==> src/rtl/fetch_stage.sv <==
// Instruction-fetch stage: PC register, imem request/ack handshake and IF/ID register.
// Handles redirects, hazard stalls, wrong-path drop and a sticky ack-timeout flag.
module fetch_stage #(
    parameter logic [31:0] RESET_PC = 32'h0000_0000,
    parameter logic [31:0] NOP_INST = 32'h0000_0013,
    parameter int unsigned TIMEOUT  = 16
) (
    input  logic        clk,
    input  logic        rst_n,
    input  logic        pc_sel,
    input  logic [31:0] pc_target,
    input  logic        stall,
    output logic        imem_req,
    output logic [31:0] imem_addr,
    input  logic        imem_ack,
    input  logic [31:0] imem_rdata,
    output logic [31:0] if_pc,
    output logic [31:0] if_inst,
    output logic        if_valid,
    output logic        fetch_err
);

    localparam int            CW       = $clog2(TIMEOUT + 1);
    localparam logic [CW-1:0] CNT_LAST = CW'(TIMEOUT - 1);

    typedef enum logic [1:0] {
        S_REQ,
        S_WAIT,
        S_HOLD
    } state_t;

    typedef struct packed {
        logic        valid;
        logic [31:0] pc;
        logic [31:0] inst;
    } if_id_t;

    state_t        r_state;
    logic [31:0]   r_pc;
    logic [31:0]   r_buf;
    logic          r_drop;
    logic [CW-1:0] r_cnt;
    logic          r_err;
    if_id_t        r_ifid;

    logic [31:0]   w_tgt;
    logic [31:0]   w_pc_inc;
    logic          w_dlv_wait;
    logic          w_dlv_hold;
    logic          w_deliver;
    logic [31:0]   w_new_inst;

    // Redirect targets are forced halfword-aligned
    assign w_tgt      = pc_target & 32'hFFFF_FFFE;
    assign w_pc_inc   = r_pc + 32'd4;
    assign w_dlv_wait = (r_state == S_WAIT) && imem_ack && !r_drop
                        && !pc_sel && !stall;
    assign w_dlv_hold = (r_state == S_HOLD) && !pc_sel && !stall;
    assign w_deliver  = w_dlv_wait || w_dlv_hold;
    assign w_new_inst = (r_state == S_HOLD) ? r_buf : imem_rdata;

    assign imem_req   = (r_state == S_REQ);
    assign imem_addr  = r_pc;
    assign if_pc      = r_ifid.pc;
    assign if_inst    = r_ifid.inst;
    assign if_valid   = r_ifid.valid;
    assign fetch_err  = r_err;

    always_ff @(posedge clk) begin
        if (!rst_n) begin
            r_state <= S_REQ;
            r_pc    <= RESET_PC;
            r_buf   <= NOP_INST;
            r_drop  <= 1'b0;
            r_cnt   <= '0;
            r_err   <= 1'b0;
            r_ifid  <= '{valid: 1'b0, pc: 32'd0, inst: NOP_INST};
        end else begin
            unique case (r_state)
                S_REQ: begin
                    r_state <= S_WAIT;
                    r_cnt   <= '0;
                    r_drop  <= pc_sel;
                    if (pc_sel) begin
                        r_pc <= w_tgt;
                    end
                end
                S_WAIT: begin
                    if (imem_ack) begin
                        r_cnt <= '0;
                        if (r_drop || pc_sel) begin
                            r_drop  <= 1'b0;
                            r_state <= S_REQ;
                            if (pc_sel) begin
                                r_pc <= w_tgt;
                            end
                        end else if (!stall) begin
                            r_pc    <= w_pc_inc;
                            r_state <= S_REQ;
                        end else begin
                            r_buf   <= imem_rdata;
                            r_state <= S_HOLD;
                        end
                    end else if (r_cnt == CNT_LAST) begin
                        // Abandon the request; a fresh one goes out next cycle
                        r_cnt   <= '0;
                        r_err   <= 1'b1;
                        r_drop  <= 1'b0;
                        r_state <= S_REQ;
                        if (pc_sel) begin
                            r_pc <= w_tgt;
                        end
                    end else begin
                        r_cnt <= r_cnt + 1'b1;
                        if (pc_sel) begin
                            r_pc   <= w_tgt;
                            r_drop <= 1'b1;
                        end
                    end
                end
                S_HOLD: begin
                    if (pc_sel) begin
                        r_pc    <= w_tgt;
                        r_state <= S_REQ;
                    end else if (!stall) begin
                        r_pc    <= w_pc_inc;
                        r_state <= S_REQ;
                    end
                end
                default: begin
                    r_state <= S_REQ;
                end
            endcase

            if (pc_sel) begin
                r_ifid.valid <= 1'b0;
                r_ifid.inst  <= NOP_INST;
            end else if (!stall) begin
                if (w_deliver) begin
                    r_ifid.valid <= 1'b1;
                    r_ifid.pc    <= r_pc;
                    r_ifid.inst  <= w_new_inst;
                end else begin
                    r_ifid.valid <= 1'b0;
                    r_ifid.inst  <= NOP_INST;
                end
            end
        end
    end

endmodule
==> config.mk <==
export PLATFORM = asap7
export DESIGN_NAME = fetch_stage
export DESIGN_NICKNAME = d
export VERILOG_FILES = /design/src/rtl/fetch_stage.sv
export SDC_FILE = /design/constraint.sdc
export NUM_CORES = 1
export LEC_CHECK = 0
export ABC_AREA = 1
export BUFFER_PORTS_ARGS = -buffer_cell BUFx2_ASAP7_75t_R
export CAP_MARGIN = 15
export CORE_AREA = 1 1 15.3 15.5
export CORNER = TC
export DETAILED_ROUTE_END_ITERATION = 12
export DIE_AREA = 0 0 16.3 16.5
export PLACE_DENSITY_LB_ADDON = 0.15
export SYNTH_ARGS = -nofsm -noshare
export SYNTH_HDL_FRONTEND = slang
export SYNTH_SLANG_ARGS = --single-unit
==> constraint.sdc <==
# times in ps, capacitances in fF
create_clock -name clk -period 437 [get_ports clk]
set_input_delay 131.1 -clock clk [delete_from_list [all_inputs] [get_ports clk]]
set_output_delay 131.1 -clock clk [all_outputs]
set_load 2 [all_outputs]
* Yosys cells after proc, flatten, opt, wreduce, memory -nomap -nowiden
Index checks and enable logic that the tools add are counted.
** Storage, ports and cells
- Bits in writable memories :: 0
- Bits of input ports :: 69
- Memories :: 0
- Bits in read-only memories :: 0
- Bits in latches :: 0
- Flip-flop bits (word level) :: 138
- Output and inout port bits :: 99
- Word-level logic and storage cells :: 67
** Operators by class
- $add $sub $neg :: 2
- Bitwise logic cells :: 5
- Reductions and logical operators :: 20
- $mul :: 0
- Shift operators :: 0
- Equality and inequality tests :: 7
- Muxes and demuxes :: 24
- Order comparisons :: 0
- Divide/modulo/power cells :: 0
** Operator list (number)
- $mux 32 :: 7
- $pmux 32 s3 :: 1
- $add 32x3->32 const B :: 1
- $mux 2 :: 6
- $mux 5 :: 2
- $pmux 5 s2 :: 1
- $reduce_and 3->1 :: 3
- $logic_and 1x1->1 :: 6
- $ne 3x2->1 const B :: 2
- $pmux 2 s3 :: 1
- $add 5x1->5 const B :: 1
- $eq 5x4->1 const B :: 1
- $mux 1 :: 5
- $not 1->1 :: 5
- $ne 4x3->1 const B :: 1
- $reduce_and 4->1 :: 1
- $logic_not 1->1 :: 3
- $ne 3x3->1 const B :: 1
- $reduce_bool 3->1 :: 1
- $eq 2x1->1 const B :: 1
- $eq 2x2->1 const B :: 1
- $logic_not 2->1 :: 1
- $logic_or 1x1->1 :: 2
- $pmux 1 s2 :: 1
- 3 further kinds :: 3

* Longest topological paths before layout
Gate-level depths: netlist (run 1).
- Depth after elaboration :: 7
- Depth in mapped cells :: 10
- Mapped depth without buffers :: 9

* Worst setup path before layout (run 1)
Ideal clock, no wire load.
- Path kind :: input -> register
- Start :: in pc_sel
- End :: reg r_pc[19] (netlist: imem_addr[19])
- Slack :: 63.3 ps
- Path buffers :: 2
- Required time :: 415.5 ps
- Setup time :: 21.5 ps
- Data arrival time :: 352.2 ps
- Stages on the path :: 10
- Cells stage by stage :: BUFx6f > INVx5 > NAND2x2 > OAI21x1 > NOR2x2 > NOR2x2 > INVx5 > BUFx12f > AOI22x1 > AOI21x1
** Between the ends
- Word-level cells in the longest chain between the ends :: 4
- Elaborated cells on any way between the ends :: 6
- Classes of those cells :: mux: 5; reduce/logical: 1
** Ends and longest elaborated chain
- start, declared :: line 10 : input logic pc_sel,
- $mux 32 / $logic_or 1x1->1 (equally long branches)
- $mux 32 :: line 91 : if (r_drop || pc_sel) begin
- $mux 32 :: line 89 : if (imem_ack) begin
- $pmux 32 s3 * :: line 79 : unique case (r_state)
- end signal, assigned :: line 85 : r_pc <= w_tgt;
- end signal, assigned :: line 95 : r_pc <= w_tgt;
- end signal, assigned :: line 98 : r_pc <= w_pc_inc;
- end, declared :: line 39 : logic [31:0] r_pc;
Mark *: on every way between the ends. The rest lies on a longest branch, timed or not.
A chain may end at the register's enable or synchronous reset.

* Final worst setup path (run 1)
- Start :: reg r_state[1]
- End :: out imem_req
** Between the ends
- Word-level cells in the longest chain between the ends :: 1
** Ends and longest elaborated chain
- start, declared :: line 38 : state_t r_state;
- start signal, assigned :: line 71 : r_state <= S_REQ;
- start signal, assigned :: line 81 : r_state <= S_WAIT;
- start signal, assigned :: line 93 : r_state <= S_REQ;
- $logic_not 2->1 :: line 62 : assign imem_req = (r_state == S_REQ);
- end, declared :: line 13 : output logic imem_req,
No other way between the ends.

==> run_results.csv, run 1 <==
group,metric,value,unit
drt,vias_per_cell,6.853,
power_and_ir_drop,p_int,0.7453,mW
timing,relSlewSlack,0.3291,
place,placed_cells_incl_taps,1130,
timing,setup_violations,0,
drt,via_count,7949,
logic_synthesis,synthSimpleGateAreaFrac,0.2131,
timing,tightest_slew,214.7,ps
logic_synthesis,ys_seq_area_frac,0.3710,
critical_path,crit_path_top_delay_cell,"DFFHQNx2",
global_route,overflow,0,
critical_path,worstPathMaxFanout,20,
critical_path,reg2reg_slack,100,ps
final_layout,antenna_cells,0,
power_and_ir_drop,vdd_drop_max,2432,µV
critical_path,crit_type,"reg -> out",
critical_path,critical_path_arrival,267,ps
run_status,status,"finished, final reports clean",
power_and_ir_drop,leakage,116.9,nW
critical_path,crit_end,"imem_req",
power_and_ir_drop,sequentialPowerShare,0.410,
place,gp_congestion,0.5498,
clock_network,numCtsBuffers,17,
die,die_area,269.0,µm²
logic_synthesis,synthFlopType,"DFFHQNx1",
critical_path,cp.required,306,ps
power_and_ir_drop,pwr-share-clk,0.468,
die,io_pins,168,
drt,dr.first_iter.drc_count,156,
global_route,grt_max_degree,63,
die,die_y,16.50,µm
global_route,track_usage,0.1050,
die,die_w,16.30,µm
min_path,hp-class,"reg -> reg",
logic_synthesis,yosys_warnings,1,
clock_network,cts_tree,"done",
flow_run,drv_cap,0,
final_layout,seqCellArea,40.26,µm²
critical_path,cpLargestDelayFamily,"flip-flops",
drt,first_pass_iters,4,
logic_synthesis,avgSynthCellArea,0.1211,µm²
logic_synthesis,netlist_area,108.5,µm²
clock_network,h-tree-depth,4,
logic_synthesis,yosys.cell_types.count,31,
critical_path,path_cells,"BUFx3, AND2x2, BUFx2",
global_route,grt_pass1_vias,7275,
final_layout,nFillCells,1177,
power_and_ir_drop,switchingPower,0.2343,mW
clock_network,clk_pin_slew,15,ps
critical_path,r2r_cells,9,
timing,final.min_clock_period,398.0,ps
die,core-area,204.0,µm²
critical_path,slowest_delay,77,ps
drt,wire_per_inst,1.956,µm
logic_synthesis,synthCells,896,
logic_synthesis,synth_comb_area_leader,"compound AO/OA/AOI/OAI gates",
die,rows,53,
place,io_buffers,166,
timing,report.final.slew_viol_count,0,
timing,fin_skew,7.207,ps
power_and_ir_drop,swShare,0.2391,
clock_network,clk_latency,86,ps
final_layout,multi_input_area,58.16,µm²
clock_network,root_buffer,"BUFx4",
clock_network,holdBufCountCts,0,
logic_synthesis,synth_compound_area_frac,0.3217,
power_and_ir_drop,pwr-share-comb,0.122,
final_layout,syn_to_final_growth,17.77,%
clock_network,cts-resized-gates,0,
critical_path,crit_path_start,"r_state[1]",
final_layout,layout-drive-gt1-share,0.3397,
critical_path,crit_path_end_kind,"output pin",
logic_synthesis,async_reset_ff_frac,0,
clock_network,post-cts-setup-buffer-count,0,
logic_synthesis,ys_ff_latch,138,
critical_path,cp.depth,3,
drt,route.detailed.drc,0,
place,dp_hpwl,1666,µm
power_and_ir_drop,pwr_density_cell,7670,mW/mm²
die,start_util,0.5317,
clock_network,cts_sinks,138,
timing,tns,0,ps
final_layout,final_cell_count_no_fill,1160,
logic_synthesis,syn-num-nets,965,
timing,rsz0062_at_grt,"false",
timing,max_freq,2.513,GHz
final_layout,final_nets,1112,
drt,totalWireLength,2269,µm
critical_path,crit_buf_inv,2,
drt,drtAntennaViolNets,0,
critical_path,r2r_end,"if_pc[10]",
logic_synthesis,synth_xor_area_frac,0.001479,
global_route,grt_pass1_wl,3630,µm
timing,min_period_over_period,0.9107,
clock_network,clock_path_buffers,2,
critical_path,worstReg2RegStart,"r_state[0]",
timing,finalHoldViolCount,0,
critical_path,startpoint_type,"register",
logic_synthesis,synth_fa_ha_area_frac,0,
-- cells in the final DEF, fill, tap and decap left out, drive strengths merged --
cell type	netlist	final
INV	124	127
AOI22	7	7
OA21	76	76
AOI211	1	1
BUF	57	212
NAND2	120	120
AND3	19	19
AOI21	78	78
OA211	31	31
AO221	1	1
AO22	1	1
AOI221	5	5
AND2	19	19
AND4	1	1
DFFHQN	138	138
AO21	75	75
XOR2	1	1
NOR2	55	55
OR3	34	34
NOR3	1	1
OR2	1	1
OAI21	46	46
NAND3	5	5
-- final cells by class --
| cell class | instances | share of cell area |
|---|---|---|
| clock buffer | 27 | 0.04862 |
| clock inverter | 3 | 0.002397 |
| inverter | 124 | 0.04429 |
| multi-input combinational | 577 | 0.4553 |
| sequential | 138 | 0.3151 |
| tap | 106 | 0.02420 |
| timing repair buffer | 185 | 0.1100 |
-- worst min-delay path by stage --
stage            startpoint            to  slack [ps]  cells past startpoint
4_1_cts            r_cnt[1]      r_cnt[1]          63                      1
3_5_place_dp       r_cnt[1]      r_cnt[1]          62                      1
5_1_grt        pc_target[4]  imem_addr[4]          64                      3
2_1_floorplan      r_cnt[1]      r_cnt[1]          59                      1
3_3_place_gp       r_cnt[1]      r_cnt[1]          61                      1
6_report           r_cnt[1]      r_cnt[1]          62                      1
-- power groups by stage --
| stage | combinational (mW) | sequential, mW | clock, mW |
|---|---|---|---|
| after floorplan | 0.0913 | 0.411 | 0 |
| after detailed placement | 0.120 | 0.413 | 0 |
| after global placement | 0.120 | 0.413 | 0 |
| after global routing | 0.126 | 0.401 | 0.474 |
| final | 0.120 | 0.401 | 0.459 |
| after CTS | 0.121 | 0.401 | 0.463 |
-- cell families after synthesis --
kind of cell           Yosys count
buffers and inverters          181
XOR/XNOR                         1
AO/OA/AOI/OAI                  321
flip-flops                     138
AND/OR/NAND/NOR                255
-- metal layers --
metal  vias to the layer above  routed length, µm  global-route usage
M1                        3244                  -                   -
M2                        4159                867              0.2406
M7                           -                  0                   0
M5                           0                113             0.03877
M6                           0                  0                   0
M4                         107                224             0.03078
M3                         439               1063              0.2043
-- sequential cells by signal (all words and copies together) (netlist names) --
name,count
r_state,2
r_drop,1
if_pc,32
if_valid,1
if_inst,32
fetch_err,1
r_buf,32
imem_addr,32
r_cnt,5
-- per-stage QoR --
step | instance area [µm²] | hold WS (ps) | utilization | power [mW] | setup WS, ps
finish | 127.7 | 62.45 | 0.6261 | 0.9797 | 39.03
global route | 127.7 | 64.22 | 0.6261 | 1.001 | 31.10
detailed placement | 121.2 | 62.30 | 0.5942 | 0.5333 | 46.97
global placement | 121.2 | 61.23 | 0.5942 | 0.5327 | 47.76
CTS | 127.7 | 62.71 | 0.6261 | 0.9849 | 38.33
floorplan | 108.5 | 59.05 | - | 0.5028 | 63.27
-- cells in the mapped netlist (2+ instances only) --
cell type,instances,area [µm²]
DFFHQNx1,138,40.24
INVx1,118,5.161
NAND2x1,117,10.24
AOI21x1,78,9.098
OA21x2,76,7.757
AO21x1,75,6.561
BUFx2,54,3.937
NOR2x1,52,4.549
OAI21x1,46,5.365
OR3x1,34,2.974
OA211x2,31,3.616
AND2x2,19,1.662
AND3x1,19,1.662
AOI22x1,7,1.021
AOI221x1,5,1.021
NAND3x1,5,0.8019
INVx2,3,0.1750
NAND2x2,3,0.4374
NOR2x2,3,0.4374
INVx5,2,0.2041
(Power assumes the default switching activity.)
==> run 2: changes to the inputs <==
Settings changed: RECOVER_POWER from default to 50.
==> run 2 against run 1 <==
Compared with the run above:
- count of clock-buffer cells in the layout is the same
- combinational power is essentially flat
- via count grew 0.44%
- first-iteration DRC count shrank 5.1%
- flip-flop and latch count is the same
- critical endpoint unchanged
- highest routed layer unchanged
==> run_results.csv, run 2 (synthesis results as in run 1) <==
group,metric,value,unit
critical_path,worstReg2RegStart,"r_state[0]",
place,gp_congestion,0.5498,
critical_path,startpoint_type,"register",
drt,vias_per_cell,6.883,
critical_path,crit_type,"reg -> out",
critical_path,worstPathMaxFanout,20,
global_route,grt_pass1_wl,3630,µm
clock_network,clk_latency,86,ps
timing,tns,0,ps
die,die_area,269.0,µm²
flow_run,drv_cap,0,
timing,min_period_over_period,0.9074,
timing,rsz0062_at_grt,"false",
timing,max_freq,2.522,GHz
final_layout,mostFrequentLayoutCells,"BUFx2 (174), DFFHQNx1 (138), INVx1 (120)",
die,die_w,16.30,µm
die,start_util,0.5317,
drt,dr.first_iter.drc_count,148,
timing,relSlewSlack,0.07469,
global_route,grt_max_degree,63,
die,rows,53,
global_route,overflow,0,
drt,m3_length,1070,µm
power_and_ir_drop,pwr_density_cell,7701,mW/mm²
clock_network,cts_tree,"done",
final_layout,seqCellArea,40.24,µm²
drt,topRoutingLayerUsed,"M5",
place,post-place-ws,46.97,ps
timing,tightest_slew,296.1,ps
drt,drtAntennaViolNets,0,
clock_network,post-cts-setup-buffer-count,0,
place,dp_hpwl,1666,µm
critical_path,r2r_end,"imem_addr[25]",
drt,route.detailed.drc,0,
power_and_ir_drop,pwr-share-comb,0.122,
final_layout,multi_input_area,57.98,µm²
timing,finalHoldViolCount,0,
power_and_ir_drop,p_int,0.7451,mW
power_and_ir_drop,sequentialPowerShare,0.410,
critical_path,cp.required,306,ps
power_and_ir_drop,leakage,115.1,nW
timing,final.min_clock_period,396.5,ps
clock_network,clock_path_buffers,2,
min_path,hold_start,"r_cnt[1]",
critical_path,r2r_cells,9,
final_layout,syn_to_final_growth,17.15,%
die,core-area,204.0,µm²
final_layout,nFillCells,1184,
clock_network,clk_pin_slew,15,ps
global_route,track_usage,0.1050,
clock_network,root_buffer,"BUFx4",
power_and_ir_drop,switchingPower,0.2334,mW
clock_network,h-tree-depth,4,
timing,setup_violations,0,
timing,fin_skew,7.218,ps
critical_path,crit_path_start,"r_state[1]",
drt,route.m4.wl,221,µm
critical_path,reg2reg_slack,53,ps
critical_path,crit_path_end_kind,"output pin",
drt,first_pass_iters,4,
clock_network,numCtsBuffers,17,
critical_path,critical_path_arrival,265,ps
place,io_buffers,166,
drt,via_count,7984,
clock_network,cts-resized-gates,0,
final_layout,layout-drive-gt1-share,0.3321,
timing,report.final.slew_viol_count,0,
drt,m2Wirelength,869,µm
final_layout,final_common_cell,"BUFx2",
min_path,holdPathStages,1,
drt,totalWireLength,2275,µm
die,die_y,16.50,µm
power_and_ir_drop,pwr-share-clk,0.468,
run_status,status,"finished, final reports clean",
final_layout,antenna_cells,0,
clock_network,holdBufCountCts,0,
clock_network,cts_sinks,138,
min_path,hp-class,"reg -> reg",
power_and_ir_drop,total_power,0.9786,mW
min_path,holdPathEnd,"r_cnt[1]",
die,io_pins,168,
global_route,grt_pass1_vias,7275,
drt,wire_per_inst,1.961,µm
final_layout,final_nets,1112,
timing,timing.final.ws_setup,40.46,ps
power_and_ir_drop,swShare,0.2385,
power_and_ir_drop,vdd_drop_max,2434,µV
run 2: cell count changes in the layout (fill, tap and decap cells not counted):
cell	change
BUFx10	-1
BUFx2	+7
NOR2x1	+3
INVx4	-1
DFFHQNx2	-1
BUFx3	-3
DFFHQNx1	+1
NOR2x2	-3
INVx1	+4
BUFx6f	-3
INVx2	-3
run 2: power groups by stage:
stage                     clock network [mW]  logic (mW)  registers, mW
after detailed placement                   0       0.120          0.413
after global placement                     0       0.120          0.413
after CTS                              0.463       0.121          0.401
after floorplan                            0      0.0913          0.411
final                                  0.458       0.119          0.401
after global routing                   0.474       0.126          0.401
run 2: per-layer routing:
metal  vias up  track usage
M7           -            0
M4         107      0.03078
M1        3244            -
M3         437       0.2043
M2        4196       0.2406
M5           0      0.03877
M6           0            0
run 2: per-stage QoR:
step / hold slack (ps) / area, µm² / instances / utilization
5_1_grt: 64.22 / 127.1 / 1160 / 0.6229
3_3_place_gp: 61.23 / 121.2 / 1130 / 0.5942
2_1_floorplan: 59.05 / 108.5 / 896 / -
3_5_place_dp: 62.30 / 121.2 / 1130 / 0.5942
4_1_cts: 62.71 / 127.7 / 1160 / 0.6261
6_report: 62.45 / 127.1 / 1160 / 0.6229
run 2: worst max path at each step:
stage	to	slack (ps)
2_1_floorplan	imem_addr[19]	63
3_3_place_gp	imem_addr[27]	48
3_5_place_dp	imem_addr[30]	47
4_1_cts	imem_req	38
5_1_grt	imem_req	32
6_report	imem_req	40
run 2: cell type report:
| class | instances | share of cell area |
|---|---|---|
| inverter | 124 | 0.04383 |
| tap | 106 | 0.02433 |
| clock inverter | 3 | 0.002410 |
| multi-input combinational | 577 | 0.4563 |
| sequential | 138 | 0.3167 |
| clock buffer | 27 | 0.04888 |
| timing repair buffer | 185 | 0.1075 |
run 2: worst max-delay path, stage by stage (launching register included):
cell and delay, ps:
DFFHQNx1 73, BUFx3 48, AND2x2 34, BUFx2 22
==> run 3: changes to the inputs <==
Settings changed: BUFFER_PORTS_ARGS -buffer_cell BUFx2_ASAP7_75t_R to -buffer_cell BUFx4_ASAP7_75t_R, CTS_CLUSTER_DIAMETER from default to 20.
==> run 3 against run 2 <==
Compared with the run above:
- register-to-register slack got worse by 20 ps
- hold slack improved by 0.44 ps
- combinational power increased by 10%
- global-route usage increased by 0.085 points
- critical path type is now reg -> reg
- critical endpoint is now if_pc[10]
==> run_results.csv, run 3 (synthesis results as in run 1) <==
group,metric,value,unit
critical_path,r2r_cells,8,
critical_path,r2r_end,"if_pc[10]",
clock_network,holdBufCountCts,0,
clock_network,clk_pin_slew,15,ps
timing,setup_violations,0,
timing,tightest_slew,257.8,ps
timing,tns,0,ps
place,gp_congestion,0.5508,
min_path,hp-class,"reg -> reg",
timing,finalHoldViolCount,0,
clock_network,cts_sinks,138,
global_route,overflow,0,
global_route,use_m2,0.2333,
die,die_w,16.30,µm
die,core-area,204.0,µm²
timing,max_freq,2.470,GHz
critical_path,startpoint_type,"register",
place,io_buffers,166,
drt,wire_per_inst,1.987,µm
die,start_util,0.5317,
die,io_pins,168,
drt,drtAntennaViolNets,0,
final_layout,syn_to_final_growth,21.43,%
power_and_ir_drop,pwr_density_cell,7343,mW/mm²
power_and_ir_drop,leakage,126.9,nW
final_layout,final_nets,1109,
final_layout,antenna_cells,0,
die,rows,53,
critical_path,worstReg2RegStart,"r_state[1]",
critical_path,cpLargestDelayFamily,"simple AND/OR/NAND/NOR gates",
drt,first_pass_iters,2,
critical_path,path_common_cell,"NAND2x2",
critical_path,crit_path_top_delay_cell,"DFFHQNx2",
timing,min_period_over_period,0.9264,
min_path,hold_start,"r_cnt[1]",
final_layout,nFillCells,1123,
global_route,track_usage,0.1059,
drt,dr.first_iter.drc_count,126,
global_route,gr-usage-m3,0.2140,
global_route,grt_pass1_wl,3641,µm
place,dp_hpwl,1655,µm
power_and_ir_drop,vdd_drop_max,2667,µV
min_path,holdPathEnd,"r_cnt[1]",
critical_path,path_cells,"NOR2x2, NAND2x2, OAI21x1, NAND2x2, BUFx3, NOR2x1, AO21x1, AND2x2",
global_route,grt_pass1_vias,7371,
timing,fin_skew,6.431,ps
clock_network,cts-resized-gates,0,
clock_network,clock_path_buffers,2,
clock_network,numCtsBuffers,17,
critical_path,critical_path_arrival,481,ps
die,die_area,269.0,µm²
critical_path,worstPathMaxFanout,63,
final_layout,layout-drive-gt1-share,0.3362,
critical_path,reg2reg_slack,32,ps
clock_network,post-cts-setup-buffer-count,0,
global_route,grt_max_degree,64,
flow_run,drv_cap,0,
clock_network,root_buffer,"BUFx4",
global_route,busiest_layer,"M2",
timing,rsz0062_at_grt,"false",
clock_network,cts_tree,"done",
critical_path,crit_type,"reg -> reg",
clock_network,clk_latency,85,ps
drt,totalWireLength,2303,µm
drt,via_count,7981,
final_layout,final_cell_count_no_fill,1159,
drt,route.detailed.drc,0,
place,placed_cells_incl_taps,1127,
die,die_y,16.50,µm
clock_network,h-tree-depth,4,
critical_path,cp.required,514,ps
final_layout,mostFrequentLayoutCells,"BUFx4 (166), DFFHQNx1 (137), INVx1 (118), NAND2x1 (118), AOI21x1 (78)",
critical_path,crit_buf_inv,1,
critical_path,slowest_delay,100,ps
timing,report.final.slew_viol_count,0,
critical_path,crit_path_end_kind,"register",
min_path,holdPathStages,1,
drt,vias_per_cell,6.886,
timing,relSlewSlack,0.1943,
final_layout,final_common_cell,"BUFx4",
global_route,m4_usage,0.03752,
run_status,status,"finished, final reports clean",
timing,final.min_clock_period,404.8,ps
-- run 3: cell types whose count changed in the layout (fill, tap and decap cells not counted), sizes merged --
cell  previous run  this run
INV            127       132
BUF            212       206
-- run 3: worst max path at each step --
stage                          start       endpoint  slack, ps  depth (start not counted)
after floorplan               pc_sel  imem_addr[19]         63                         10
after global placement        pc_sel  imem_addr[24]         32                          9
after detailed placement      pc_sel  imem_addr[24]         34                          9
after CTS                 r_state[1]       imem_req         42                          2
after global routing      r_state[1]      if_pc[10]         18                          8
final                     r_state[1]      if_pc[10]         32                          8
-- run 3: final cells by class --
cell class,count,area (µm²),share of cell area
multi-input cells,577,58.10,0.4412
clock buffers,24,5.380,0.04085
inverters,124,5.628,0.04273
clock inverters,8,0.7873,0.005978
repair buffers,182,18.46,0.1402
flip-flops and latches,138,40.26,0.3057
well taps,106,3.091,0.02347
-- run 3: where the power goes --
| group | switching (mW) | internal (mW) |
|---|---|---|
| Clock | 0.165 | 0.270 |
| Sequential | 0.0100 | 0.391 |
| Combinational | 0.0705 | 0.0603 |
| Total | 0.246 | 0.721 |
-- run 3: stage by stage --
stage / power [mW] / setup slack, ps / area, µm² / util / hold WS [ps]
after CTS: 0.9704 / 41.94 / 131.9 / 0.6466 / 62.69
after floorplan: 0.5028 / 63.27 / 108.5 / - / 59.05
after detailed placement: 0.5440 / 33.62 / 125.7 / 0.6164 / 62.43
after global routing: 0.9893 / 18.05 / 131.7 / 0.6456 / 64.33
final: 0.9671 / 32.16 / 131.7 / 0.6456 / 62.89
after global placement: 0.5436 / 32.36 / 125.7 / 0.6164 / 61.27
-- run 3: layer usage --
metal	routed length, µm	vias up
M5	94	0
M2	867	4198
M7	0	-
M3	1116	433
M4	225	110
M1	-	3240
M6	0	0
